<file path="src/rtl/uart_pkg.sv">
// Shared UART definitions: FSM state encoding, bit-timing helpers and the
// default clock / bit-rate settings used by both the receiver and transmitter.
package uart_pkg;

  localparam int unsigned UART_BIT_RATE_DFLT = 9600;
  localparam int unsigned UART_CLK_HZ_DFLT   = 50_000_000;

  typedef enum logic [2:0] {
    ST_IDLE   = 3'd0,
    ST_START  = 3'd1,
    ST_DATA   = 3'd2,
    ST_PARITY = 3'd3,
    ST_STOP   = 3'd4
  } uart_state_e;

  function automatic int unsigned cycles_per_bit(input int unsigned clk_hz,
                                                 input int unsigned bit_rate);
    return clk_hz / bit_rate;
  endfunction

  // Width of a counter that holds 0..n-1, never narrower than one bit.
  function automatic int unsigned cnt_width(input int unsigned n);
    return (n <= 2) ? 1 : $clog2(n);
  endfunction

endpackage

</file>
<file path="src/rtl/uart_tx_fifo.sv">
// Byte FIFO in front of the UART transmitter: show-ahead head, power-of-two
// depth so the pointers wrap for free.
module uart_tx_fifo
  import uart_pkg::*;
#(
  parameter int unsigned DEPTH = 4,
  parameter int unsigned W     = 8,
  localparam int unsigned AW   = cnt_width(DEPTH)
) (
  input  logic          clk,
  input  logic          resetn,
  input  logic          wr_en,
  input  logic [W-1:0]  wr_data,
  input  logic          rd_en,
  output logic [W-1:0]  rd_data,
  output logic          full,
  output logic          empty,
  output logic [AW:0]   count
);

  if (DEPTH < 2 || (DEPTH & (DEPTH - 1)) != 0) begin : g_bad_depth
    $error("uart_tx_fifo: DEPTH must be a power of two and at least 2");
  end

  logic [DEPTH-1:0][W-1:0] mem_q;
  logic [AW-1:0]           wr_ptr_q, wr_ptr_d;
  logic [AW-1:0]           rd_ptr_q, rd_ptr_d;
  logic [AW:0]             count_q, count_d;
  logic                    do_wr, do_rd;

  assign full    = (count_q == (AW+1)'(DEPTH));
  assign empty   = (count_q == '0);
  assign count   = count_q;
  assign rd_data = mem_q[rd_ptr_q];
  assign do_wr   = wr_en & ~full;
  assign do_rd   = rd_en & ~empty;

  always_comb begin
    wr_ptr_d = wr_ptr_q;
    rd_ptr_d = rd_ptr_q;
    count_d  = count_q;
    if (do_wr) wr_ptr_d = wr_ptr_q + AW'(1);
    if (do_rd) rd_ptr_d = rd_ptr_q + AW'(1);
    case ({do_wr, do_rd})
      2'b10:   count_d = count_q + (AW+1)'(1);
      2'b01:   count_d = count_q - (AW+1)'(1);
      default: count_d = count_q;
    endcase
  end

  always_ff @(posedge clk or negedge resetn) begin
    if (!resetn) begin
      wr_ptr_q <= '0;
      rd_ptr_q <= '0;
      count_q  <= '0;
    end else begin
      wr_ptr_q <= wr_ptr_d;
      rd_ptr_q <= rd_ptr_d;
      count_q  <= count_d;
    end
  end

  // Storage needs no reset: an entry is only read after it has been written.
  always_ff @(posedge clk) begin
    if (do_wr) mem_q[wr_ptr_q] <= wr_data;
  end

endmodule

</file>
<file path="src/rtl/uart_tx.sv">
// UART transmitter, LSB first, 1 or 2 stop bits, fed by a small byte FIFO.
// Define UART_TX_PARITY_EN to insert a parity bit after the payload.
module uart_tx
  import uart_pkg::*;
#(
  parameter int unsigned BIT_RATE     = UART_BIT_RATE_DFLT,
  parameter int unsigned CLK_HZ       = UART_CLK_HZ_DFLT,
  parameter int unsigned PAYLOAD_BITS = 8,
  parameter int unsigned STOP_BITS    = 1,
  parameter int unsigned FIFO_DEPTH   = 4,
  parameter int unsigned PARITY_ODD   = 0
) (
  input  logic                    clk,
  input  logic                    resetn,
  input  logic                    uart_tx_en,
  input  logic                    uart_tx_valid,
  input  logic [PAYLOAD_BITS-1:0] uart_tx_data,
  output logic                    uart_tx_ready,
  output logic                    uart_tx_busy,
  output logic                    uart_txd
);

  localparam int unsigned CPB      = cycles_per_bit(CLK_HZ, BIT_RATE);
  localparam int unsigned CW       = cnt_width(CPB);
  localparam int unsigned BMAX     = (PAYLOAD_BITS > STOP_BITS) ? PAYLOAD_BITS : STOP_BITS;
  localparam int unsigned BW       = cnt_width(BMAX);
  localparam int unsigned FAW      = cnt_width(FIFO_DEPTH);
  localparam logic [CW-1:0] CYC_LAST  = CW'(CPB - 1);
  localparam logic [BW-1:0] DATA_LAST = BW'(PAYLOAD_BITS - 1);
  localparam logic [BW-1:0] STOP_LAST = BW'(STOP_BITS - 1);

  if (STOP_BITS < 1 || STOP_BITS > 2 || PARITY_ODD > 1 || CPB < 1) begin : g_bad_cfg
    $error("uart_tx: illegal STOP_BITS, PARITY_ODD or bit-rate setting");
  end

  uart_state_e             state_q, state_d;
  logic [CW-1:0]           cyc_q, cyc_d;
  logic [BW-1:0]           bit_q, bit_d;
  logic [PAYLOAD_BITS-1:0] shreg_q, shreg_d, shreg_nx;
  logic                    txd_q, txd_d;
  logic                    bit_end, start_ok, launch;

  logic [PAYLOAD_BITS-1:0] head;
  logic                    fifo_full, fifo_empty;
  logic [FAW:0]            fifo_count;

  uart_tx_fifo #(
    .DEPTH (FIFO_DEPTH),
    .W     (PAYLOAD_BITS)
  ) u_fifo (
    .clk     (clk),
    .resetn  (resetn),
    .wr_en   (uart_tx_valid),
    .wr_data (uart_tx_data),
    .rd_en   (launch),
    .rd_data (head),
    .full    (fifo_full),
    .empty   (fifo_empty),
    .count   (fifo_count)
  );

  assign uart_tx_ready = ~fifo_full;
  assign uart_tx_busy  = (state_q != ST_IDLE) | (fifo_count != '0);
  assign uart_txd      = txd_q;

  assign bit_end  = (cyc_q == '0);
  assign start_ok = uart_tx_en & ~fifo_empty;
  assign shreg_nx = shreg_q >> 1;

`ifdef UART_TX_PARITY_EN
  localparam logic ODD = (PARITY_ODD != 0);
  logic par_q, par_d;
`endif

  always_comb begin
    state_d = state_q;
    cyc_d   = cyc_q;
    bit_d   = bit_q;
    shreg_d = shreg_q;
    txd_d   = txd_q;
    launch  = 1'b0;
`ifdef UART_TX_PARITY_EN
    par_d   = par_q;
`endif
    if (!bit_end) cyc_d = cyc_q - CW'(1);

    case (state_q)
      ST_IDLE: begin
        txd_d  = 1'b1;
        launch = start_ok;
      end
      ST_START: if (bit_end) begin
        state_d = ST_DATA;
        cyc_d   = CYC_LAST;
        bit_d   = '0;
        txd_d   = shreg_q[0];
      end
      ST_DATA: if (bit_end) begin
        cyc_d = CYC_LAST;
        if (bit_q == DATA_LAST) begin
          bit_d = '0;
`ifdef UART_TX_PARITY_EN
          state_d = ST_PARITY;
          txd_d   = par_q;
`else
          state_d = ST_STOP;
          txd_d   = 1'b1;
`endif
        end else begin
          bit_d   = bit_q + BW'(1);
          shreg_d = shreg_nx;
          txd_d   = shreg_nx[0];
        end
      end
`ifdef UART_TX_PARITY_EN
      ST_PARITY: if (bit_end) begin
        state_d = ST_STOP;
        cyc_d   = CYC_LAST;
        bit_d   = '0;
        txd_d   = 1'b1;
      end
`endif
      ST_STOP: if (bit_end) begin
        if (bit_q == STOP_LAST) begin
          // Back-to-back frames: the next start bit follows the last stop bit directly.
          if (start_ok) begin
            launch = 1'b1;
          end else begin
            state_d = ST_IDLE;
            txd_d   = 1'b1;
          end
        end else begin
          bit_d = bit_q + BW'(1);
          cyc_d = CYC_LAST;
        end
      end
      default: begin
        state_d = ST_IDLE;
        txd_d   = 1'b1;
      end
    endcase

    if (launch) begin
      state_d = ST_START;
      cyc_d   = CYC_LAST;
      bit_d   = '0;
      shreg_d = head;
      txd_d   = 1'b0;
`ifdef UART_TX_PARITY_EN
      par_d   = (^head) ^ ODD;
`endif
    end
  end

  always_ff @(posedge clk or negedge resetn) begin
    if (!resetn) begin
      state_q <= ST_IDLE;
      cyc_q   <= '0;
      bit_q   <= '0;
      shreg_q <= '0;
      txd_q   <= 1'b1;
    end else begin
      state_q <= state_d;
      cyc_q   <= cyc_d;
      bit_q   <= bit_d;
      shreg_q <= shreg_d;
      txd_q   <= txd_d;
    end
  end

`ifdef UART_TX_PARITY_EN
  always_ff @(posedge clk or negedge resetn) begin
    if (!resetn) par_q <= 1'b0;
    else         par_q <= par_d;
  end
`endif

endmodule

</file>
<file path="config.mk">
export PLATFORM = asap7
export DESIGN_NAME = uart_tx
export DESIGN_NICKNAME = d
export VERILOG_FILES = /design/src/rtl/uart_pkg.sv /design/src/rtl/uart_tx_fifo.sv /design/src/rtl/uart_tx.sv
export SDC_FILE = /design/constraint.sdc
export NUM_CORES = 1
export LEC_CHECK = 0
export BUFFER_PORTS_ARGS = -buffer_cell BUFx2_ASAP7_75t_R
export CAP_MARGIN = 20
export CORE_AREA = 0.8 0.8 12 9.5
export CORNER = BC
export CTS_CLUSTER_SIZE = 10
export DETAILED_ROUTE_END_ITERATION = 16
export DIE_AREA = 0 0 12.8 10.3
export GPL_TIMING_DRIVEN = 0
export HOLD_SLACK_MARGIN = 15.0
export PLACE_DENSITY = 0.72
export REMOVE_ABC_BUFFERS = 1
export SYNTH_ARGS = -nofsm -noshare
export SYNTH_HDL_FRONTEND = slang
export SYNTH_SLANG_ARGS = --single-unit
</file>
<file path="constraint.sdc">
# times in ps, capacitances in fF
create_clock -name clk -period 240 [get_ports clk]
set_input_delay 12 -clock clk [delete_from_list [all_inputs] [get_ports clk]]
set_output_delay 12 -clock clk [all_outputs]
set_load 1 [all_outputs]
</file>
==> results of run 1 <==
worst paths after layout:
path / endpoint / slack (ps) / cells past startpoint
max in group asynchronous: uart_txd$_DFFE_PN1P_ / 169 / 4
min: u_fifo.mem_q[11]$_DFFE_PP_ / 16 / 5
max: bit_q[1]$_DFFE_PN0P_ / 5 / 5
max reg2reg: bit_q[1]$_DFFE_PN0P_ / 5 / 5
min reg2reg: uart_txd$_DFFE_PN1P_ / 44 / 1
min in group asynchronous: u_fifo.wr_ptr_q[1]$_DFFE_PN0P_ / 16 / 4
placed cells by master (no fill, tap or decap), drive strengths merged, types with 14 or more instances in the layout:
cell       synthesis  layout
TIEHI              1      35
AO21              57      57
OA211             14      14
DFFHQN            32      32
NAND2             17      17
AND3              27      27
NOR2              34      34
AND2              24      24
BUF               19      73
INV               22      24
DFFASRHQN         35      35
cell type report:
type	instances	area, µm²
timing repair buffer	59	4.374
sequential	67	22.60
multi-input combinational	251	25.21
inverter	22	0.9769
fill	516	37.30
clock inverter	2	0.1895
tie	35	1.531
clock buffer	14	2.537
tap	64	1.866
stage by stage:
stage / util, % / worst slack, ps
floorplan: - / -2.191
global placement: 54.94 / -27.70
detailed placement: 54.94 / -29.15
CTS: 61.31 / 8.782
global route: 61.38 / 0.7048
finish: 61.38 / 5.053
worst min-delay path: stages:
cell and delay, ps:
BUFx2 10, BUFx2 12, BUFx2 12, BUFx2 14
AO21x1 15
registers in the layout, indices dropped and copies added, names as in the netlist:
name / flops
u_fifo.mem_q: 32
shreg_q: 8
u_fifo.rd_ptr_q: 2
bit_q: 3
u_fifo.count: 3
uart_txd: 1
cyc_q: 13
u_fifo.wr_ptr_q: 2
state_q: 3
routing by layer:
metal,up-vias,track usage [%],wire (µm)
M1,1369,-,-
M6,0,0,0
M5,0,2.006,14
M2,1928,21.51,375
M7,-,0,0
M4,19,2.732,65
M3,143,15.69,408
cell families after synthesis:
group,share of synthesized area [%]
xor+xnor,4.127
compound gates,21.70
buf+inv,5.541
simple gates,23.81
flops,44.73
other cells,0.08658
synth_stat cells (2+ instances only):
cell	number
NOR2x1	34
XNOR2x2	9
AO32x1	4
AND2x2	24
OR3x4	2
AND4x1	2
AND4x2	3
INVx1	22
NAND3x1	3
OR2x2	8
AND3x1	27
AO21x1	57
DFFHQNx1	32
OAI22x1	2
BUFx6f	3
NAND2x1	17
OA211x2	14
XOR2x2	4
DFFASRHQNx1	35
AOI21x1	10
OA21x2	10
OR3x1	3
OAI21x1	7
OR4x1	2
BUFx4f	2
BUFx3	3
OR2x4	2
BUFx2	10
power groups by stage:
stage	logic (mW)	registers (mW)	clock network, mW
floorplan	0.392	0.690	0
global placement	0.426	0.699	0
detailed placement	0.431	0.700	0
CTS	0.477	0.689	0.464
global route	0.502	0.697	0.476
finish	0.480	0.689	0.461
timing repair:
action / in CTS / in global routing
setup buffers: 5 / 0
setup endpoints to repair: 21 / 0
gates resized for setup: 2 / 0
hold endpoints to repair: 77 / 1
hold buffers: 39 / 1
==> impl_metrics.json, run 1 <==
{
  "ys_ff_latch": 67,
  "synthDistinctLibCells": 36,
  "internal_power_mw": 1.162,
  "drtAntennaViolNets": 0,
  "drv_slew": 0,
  "place_area_um2": 53.06,
  "fin_skew_ps": 3.134,
  "tightest_slew_ps": 124.0,
  "place_congestion": 0.5492,
  "cts_max_level": 3,
  "die_x_um": 12.80,
  "die_y_um": 10.30,
  "max_stage_delay_ps": 54,
  "cp_top_family": "simple AND/OR/NAND/NOR gates",
  "gr-usage-all-layers_pct": 8.528,
  "clk_pin_slew_ps": 18,
  "netSwitchingFraction_pct": 28.68,
  "drive_above_1_share_pct": 34.44,
  "synth.top_cell.area_share_pct": 26.26,
  "clock-root-buffer": "BUFx4",
  "vias_per_cell": 6.730,
  "critPathRequiredTime_ps": 274,
  "worst-path-buf-inv": 0,
  "power.total_mw": 1.630,
  "criticalPathCategory": "register to register",
  "wl_um": 864,
  "cts_buffers": 9,
  "vias": 3459,
  "cp-startpoint": "cyc_q[0]$_DFF_PN0_",
  "hpwl_um": 533.8,
  "critical_path_arrival_ps": 269,
  "netSwitchingPower_mw": 0.4674,
  "cp_max_fo": 10,
  "setup-tns-final_ps": 0,
  "power_density_nw_per_um2": 27490,
  "stdcell_area_um2": 59.28,
  "drtIter0Drc": 86,
  "clkSinkCount": 67,
  "synthesis.area_um2": 50.52,
  "hold_ws_ps": 16.38,
  "synthTopCellsByArea": "DFFASRHQNx1 26%, DFFHQNx1 18%, AO21x1 9.9%",
  "timing.rr.start": "cyc_q[0]$_DFF_PN0_",
  "cts_tree": "built",
  "fin_crit_ps": 234.9,
  "cap_violations": 0,
  "min_period_over_period_pct": 97.89,
  "grt_max_degree": 36,
  "power.share.clock_pct": 28.3,
  "ios": 15,
  "rows": 32,
  "yosys.area.top_type": "DFFASRHQNx1",
  "grt_pass1_wl_um": 1465,
  "outcome": "finished, final reports clean",
  "wl_per_cell_um": 1.681,
  "hold_class": "input pin to register",
  "yosysSeqAreaShare_pct": 44.73,
  "cpMostUsedCell": "AND4x2",
  "final_cells": 514,
  "grt_pass1_vias": 3155,
  "drt_pass1_iterations": 2,
  "slew_headroom_pct": 61.25,
  "combPwrFrac_pct": 29.4,
  "area_growth_pct": 17.34,
  "rsz0062_at_grt": "no",
  "min-delay-start": "uart_tx_data[3]",
  "crit_slowest_cell": "DFFASRHQNx1",
  "post-place-cells": 452,
  "cts_buffer_depth": 2,
  "avgSynthCellArea_um2": 0.1407,
  "port_buffers": 14,
  "final_hold_viol_count": 0,
  "core_um2": 96.58,
  "ys.flop_type": "DFFASRHQNx1",
  "insertion_delay_ps": 47,
  "diodes": 0,
  "async_flop_share_pct": 52.24,
  "max_freq_ghz": 4.256,
  "ir_worst_vdd_v": 0.01464,
  "critPathLaunchType": "register",
  "start_util_pct": 52.31,
  "setup_viol": 0,
  "postSynthCellCount": 359,
  "p_leak_nw": 35.76,
  "fin_nets": 457,
  "end_kind": "register",
  "path_cells": "AND4x2, AND4x2, OAI21x1, NAND2x1, AO32x1",
  "gr-total-overflow": 0,
  "seqPwrFrac_pct": 42.3,
  "design.die.area_um2": 131.8,
  "yosysWarningCount": 1,
  "drc": 0
}
Power figures use the tool's default switching activity.
==> run 2: changes to the inputs <==
Settings changed: BUFFER_PORTS_ARGS -buffer_cell BUFx2_ASAP7_75t_R to -buffer_cell BUFx3_ASAP7_75t_R, CORE_AREA 0.8 0.8 12 9.5 to 0.8 0.8 10.5 10.7, DIE_AREA 0 0 12.8 10.3 to 0 0 11.3 11.5, PLACE_DENSITY 0.72 to 0.73.
==> run 2 against run 1 <==
Compared with the run above:
- critical path depth is the same
- core utilization grew 2.1 points
- wire length grew 3.1%
- worst hold slack lost 0.16 ps
- combinational power grew 1%
- final cell count grew 4.5%
- design area grew 0.54%
- count of clock-buffer cells in the layout shrank 3
- critical path type unchanged
- critical endpoint is now state_q[1]$_DFFE_PN0P_
==> impl_metrics.json, run 2 (synthesized netlist as in run 1, its figures left out) <==
{
  "grt_pass1_wl_um": 1474,
  "wl_m2_um": 339,
  "clk_pin_slew_ps": 28,
  "start_util_pct": 53.77,
  "fin_ws_ps": 8.142,
  "reg2reg_depth": 5,
  "wl_um": 891,
  "place_congestion": 0.5628,
  "rows": 36,
  "place_area_um2": 53.49,
  "m4_length_um": 49,
  "ir_worst_vdd_v": 0.005444,
  "grt_max_degree": 36,
  "rsz0062_at_grt": "no",
  "top_register": "u_fifo.mem_q",
  "wl_per_cell_um": 1.659,
  "stdcell_area_um2": 59.60,
  "timing.rr.start": "cyc_q[1]$_DFF_PN0_",
  "cp_max_fo": 10,
  "power_density_nw_per_um2": 24080,
  "gr-usage-all-layers_pct": 8.670,
  "drtIter0Drc": 115,
  "r2r_slack_ps": 8,
  "seqCellArea_um2": 22.60,
  "fillCellCount": 493,
  "diodes": 0,
  "utilization_pct": 63.44,
  "port_buffers": 14,
  "core_um2": 93.95,
  "critical_path_arrival_ps": 264,
  "die_x_um": 11.30,
  "fin_nets": 472,
  "setup_viol": 0,
  "insertion_delay_ps": 47,
  "cts_buffer_depth": 2,
  "hpwl_um": 545.3,
  "critPathLaunchType": "register",
  "fin_crit_ps": 231.9,
  "vias": 3536,
  "largest_reg_flops": 32,
  "slew_headroom_pct": 62.63,
  "drv_slew": 0,
  "area_growth_pct": 17.98,
  "pre_cts_slack_ps": -29.58,
  "power.total_mw": 1.435,
  "cp-startpoint": "cyc_q[1]$_DFF_PN0_",
  "final_hold_viol_count": 0,
  "reg2reg_to": "state_q[1]$_DFFE_PN0P_",
  "fin_skew_ps": 4.620,
  "hold_class": "input pin to register",
  "reg_top3": "u_fifo.mem_q: 32 flops, cyc_q: 13 flops, shreg_q: 8 flops",
  "multi_input_area_um2": 25.21,
  "cap_violations": 0,
  "endpoint": "state_q[1]$_DFFE_PN0P_",
  "drtAntennaViolNets": 0,
  "cts_tree": "built",
  "grt_pass1_vias": 3347,
  "drc": 0,
  "critPathRequiredTime_ps": 273,
  "max_freq_ghz": 4.313,
  "gr-total-overflow": 0,
  "drive_above_1_share_pct": 36.34,
  "outcome": "finished, final reports clean",
  "clkSinkCount": 67,
  "ios": 15,
  "die_y_um": 11.50,
  "tightest_slew_ps": 119.6,
  "min_period_over_period_pct": 96.61,
  "cts_max_level": 3,
  "vias_per_cell": 6.585,
  "end_kind": "register",
  "post-place-cells": 460,
  "wl_m3_um": 479,
  "cts_buffers": 9,
  "mostFrequentLayoutCell": "BUFx2",
  "final_cells": 537,
  "p_leak_nw": 36.11,
  "mostFrequentLayoutCells": "58 x BUFx2, 57 x AO21x1, 35 x DFFASRHQNx1, 35 x TIEHIx1, 34 x NOR2x1",
  "drt_pass1_iterations": 4,
  "criticalPathCategory": "register to register",
  "design.die.area_um2": 130.0,
  "clock-root-buffer": "BUFx2"
}
## run 2: cell types whose count changed in the layout (fill, tap and decap cells not counted)
cell and delta:
BUFx2 +3, BUFx24 -3, INVx3 +2, INVx1 +1, BUFx4f +1, BUFx3 +20
BUFx4 -9, INVx2 -1, INVx5 +1
## run 2: layout make-up
class                           count  area share (%)
Clock inverter                      5          0.7339
Sequential cell                    67           37.92
Inverter                           22           1.614
Tie cell                           35           2.568
Clock buffer                       11           1.614
Multi-Input combinational cell    251           42.29
Tap cell                           72           3.523
Timing Repair Buffer               74           9.736
## run 2: timing repair
action	CTS	global route
endpoints found under the setup margin	20	1
hold buffers	46	2
setup buffers	5	7
pin swaps	1	1
cloned	1	0
resized for setup	1	0
hold endpoints to repair	80	3
## run 2: worst max-delay path: stages, from the launching register on
cell and delay, ps:
DFFASRHQNx1 54, AND4x2 43, AND3x1 45, OA211x2 30, OR2x4 22, AO32x2 20
## run 2: worst min-delay path by stage
stage               depth (start not counted)  slack, ps                              to            start
detailed placement                          1         24  u_fifo.wr_ptr_q[1]$_DFFE_PN0P_           resetn
global placement                            1         23  u_fifo.wr_ptr_q[0]$_DFFE_PN0P_           resetn
floorplan                                   0        -14            uart_txd$_DFFE_PN1P_           resetn
finish                                      5         16      u_fifo.mem_q[11]$_DFFE_PP_  uart_tx_data[3]
CTS                                         5         15      u_fifo.mem_q[17]$_DFFE_PP_  uart_tx_data[1]
global route                                6         16      u_fifo.mem_q[23]$_DFFE_PP_    uart_tx_valid
## run 2: metrics by stage
stage | hold slack, ps | setup TNS, ps
after floorplan | -13.79 | -2.191
after global placement | 23.46 | -235.2
after detailed placement | 23.52 | -226.7
after CTS | 15.39 | 0
after global routing | 15.75 | 0
final | 16.22 | 0
## run 2: per-layer routing
layer  vias to the layer above  global-route usage (%)  part of all wire (%)
M4                          23                   1.675                   5.5
M7                           -                       0                     0
M1                        1399                       -                     -
M6                           0                       0                     0
M3                         148                   19.00                    54
M2                        1966                   18.76                    38
M5                           0                   2.653                   2.5
## run 2: where the power goes
part | total (mW) | leakage, nW | switching, mW | internal [mW]
logic | 0.485 | 26.1 | 0.198 | 0.287
clock network | 0.265 | 0.989 | 0.167 | 0.0979
registers | 0.686 | 9.01 | 0.102 | 0.583
total | 1.44 | 36.1 | 0.467 | 0.968
==> run 3: changes to the inputs <==
Settings changed: CORE_AREA 0.8 0.8 10.5 10.7 to 0.8 0.8 11.5 11.7, DIE_AREA 0 0 11.3 11.5 to 0 0 12.3 12.5, PLACE_DENSITY 0.73 to 0.62, RECOVER_POWER set to 50.
==> run 3 against run 2 <==
Compared with the run above:
- fmax grew 0.76%
- power up 9.9%
- setup slack gained 1.7 ps
==> impl_metrics.json, run 3 (synthesized netlist as in run 1, its figures left out) <==
{
  "gr-usage-all-layers_pct": 7.303,
  "hold_ws_ps": 15.56,
  "largest_reg_flops": 32,
  "end_kind": "register",
  "cts_buffers": 9,
  "die_y_um": 12.50,
  "clkSinkCount": 67,
  "cp-startpoint": "cyc_q[0]$_DFF_PN0_",
  "insertion_delay_ps": 46,
  "critPathRequiredTime_ps": 273,
  "wl_um": 866,
  "cts_buffer_depth": 2,
  "reg2reg_depth": 5,
  "design.die.area_um2": 153.8,
  "drc": 0,
  "drt_pass1_iterations": 3,
  "power_density_nw_per_um2": 26450,
  "drv_slew": 0,
  "hold_class": "input pin to asynchronous set/reset pin",
  "max_freq_ghz": 4.346,
  "min_period_over_period_pct": 95.88,
  "rows": 40,
  "critical_path_arrival_ps": 263,
  "place_area_um2": 53.73,
  "vias_per_cell": 6.387,
  "core_um2": 114.9,
  "reg2reg_to": "state_q[1]$_DFFE_PN0P_",
  "start_util_pct": 43.97,
  "criticalPathCategory": "register to register",
  "fin_skew_ps": 2.747,
  "clock-root-buffer": "BUFx4",
  "clk_pin_slew_ps": 17,
  "timing.rr.start": "cyc_q[0]$_DFF_PN0_",
  "port_buffers": 14,
  "grt_max_degree": 36,
  "vias": 3385,
  "grt_pass1_vias": 3192,
  "ir_worst_vdd_v": 0.006413,
  "outcome": "finished, final reports clean",
  "pre_cts_slack_ps": -28.15,
  "wl_per_cell_um": 1.634,
  "drtAntennaViolNets": 0,
  "die_x_um": 12.30,
  "r2r_slack_ps": 10,
  "rsz0062_at_grt": "no",
  "top_register": "u_fifo.mem_q",
  "setup_viol": 0,
  "fin_ws_ps": 9.887,
  "fin_crit_ps": 230.1,
  "drtIter0Drc": 67,
  "area_growth_pct": 18.07,
  "slew_headroom_pct": 61.34,
  "cp_max_fo": 11,
  "fin_nets": 457,
  "grt_pass1_wl_um": 1439,
  "cap_violations": 0,
  "ios": 15,
  "hpwl_um": 538.3,
  "utilization_pct": 51.92,
  "m4_length_um": 38,
  "reg_top3": "u_fifo.mem_q: 32 flops, cyc_q: 13 flops, shreg_q: 8 flops",
  "place_congestion": 0.5515,
  "p_leak_nw": 35.85,
  "mostFrequentLayoutCells": "57 x AO21x1, 44 x BUFx2, 35 x DFFASRHQNx1, 35 x TIEHIx1, 34 x NOR2x1",
  "cts_max_level": 3,
  "critPathLaunchType": "register",
  "mostFrequentLayoutCell": "AO21x1",
  "cts_tree": "built",
  "stdcell_area_um2": 59.65,
  "drive_above_1_share_pct": 34.44,
  "diodes": 0,
  "wl_m3_um": 454,
  "fillCellCount": 635,
  "wl_m2_um": 352,
  "final_hold_viol_count": 0,
  "gr-total-overflow": 0,
  "tightest_slew_ps": 123.7
}
-- run 3: final cells by class --
| class | instances | area [µm²] | area share, % |
|---|---|---|---|
| Multi-Input combinational cell | 251 | 25.21 | 42.26 |
| Sequential cell | 67 | 22.60 | 37.89 |
| Timing Repair Buffer | 59 | 4.593 | 7.700 |
| Clock buffer | 15 | 2.333 | 3.911 |
| Tap cell | 80 | 2.333 | 3.911 |
| Tie cell | 35 | 1.531 | 2.567 |
| Inverter | 22 | 0.9769 | 1.638 |
| Clock inverter | 1 | 0.07290 | 0.1222 |
-- run 3: how the worst max path moves through the flow --
stage	endpoint	slack, ps	cells after the start
after floorplan	bit_q[1]$_DFFE_PN0P_	-2	5
after global placement	bit_q[1]$_DFFE_PN0P_	-29	5
after detailed placement	bit_q[1]$_DFFE_PN0P_	-28	5
after CTS	bit_q[1]$_DFFE_PN0P_	8	5
after global routing	shreg_q[3]$_DFFE_PN0P_	2	5
final	state_q[1]$_DFFE_PN0P_	10	5
-- run 3: per-layer routing --
metal,global-route usage [%],share of wire [%]
M2,15.56,41
M3,15.85,52
M4,1.415,4.4
M5,2.686,2.4
M6,0,0
M7,0,0
-- run 3: through the flow --
stage,cells,TNS (ps),power [mW]
2_1_floorplan,374,-2.191,1.082
3_3_place_gp,468,-266.8,1.130
3_5_place_dp,468,-255.0,1.133
4_1_cts,527,0,1.583
5_1_grt,530,0,1.626
6_report,530,0,1.578
-- run 3: critical path: stages (launching register included) --
cell and delay, ps:
DFFASRHQNx1 54, AND4x2 43, AND4x2 40, OA21x2 31, OR2x4 26, AO32x2 20
-- run 3: power breakdown --
part / switching, mW / internal (mW) / total, mW
clock: 0.156 / 0.255 / 0.411
combinational: 0.196 / 0.284 / 0.480
sequential: 0.101 / 0.585 / 0.687
-- run 3: what timing repair did --
item	CTS	global route
pin swaps	1	1
setup buffers	3	2
setup endpoints to repair	20	1
endpoints found under the hold margin	79	3
gates resized for setup	2	0
gates cloned	1	0
hold buffers	39	1
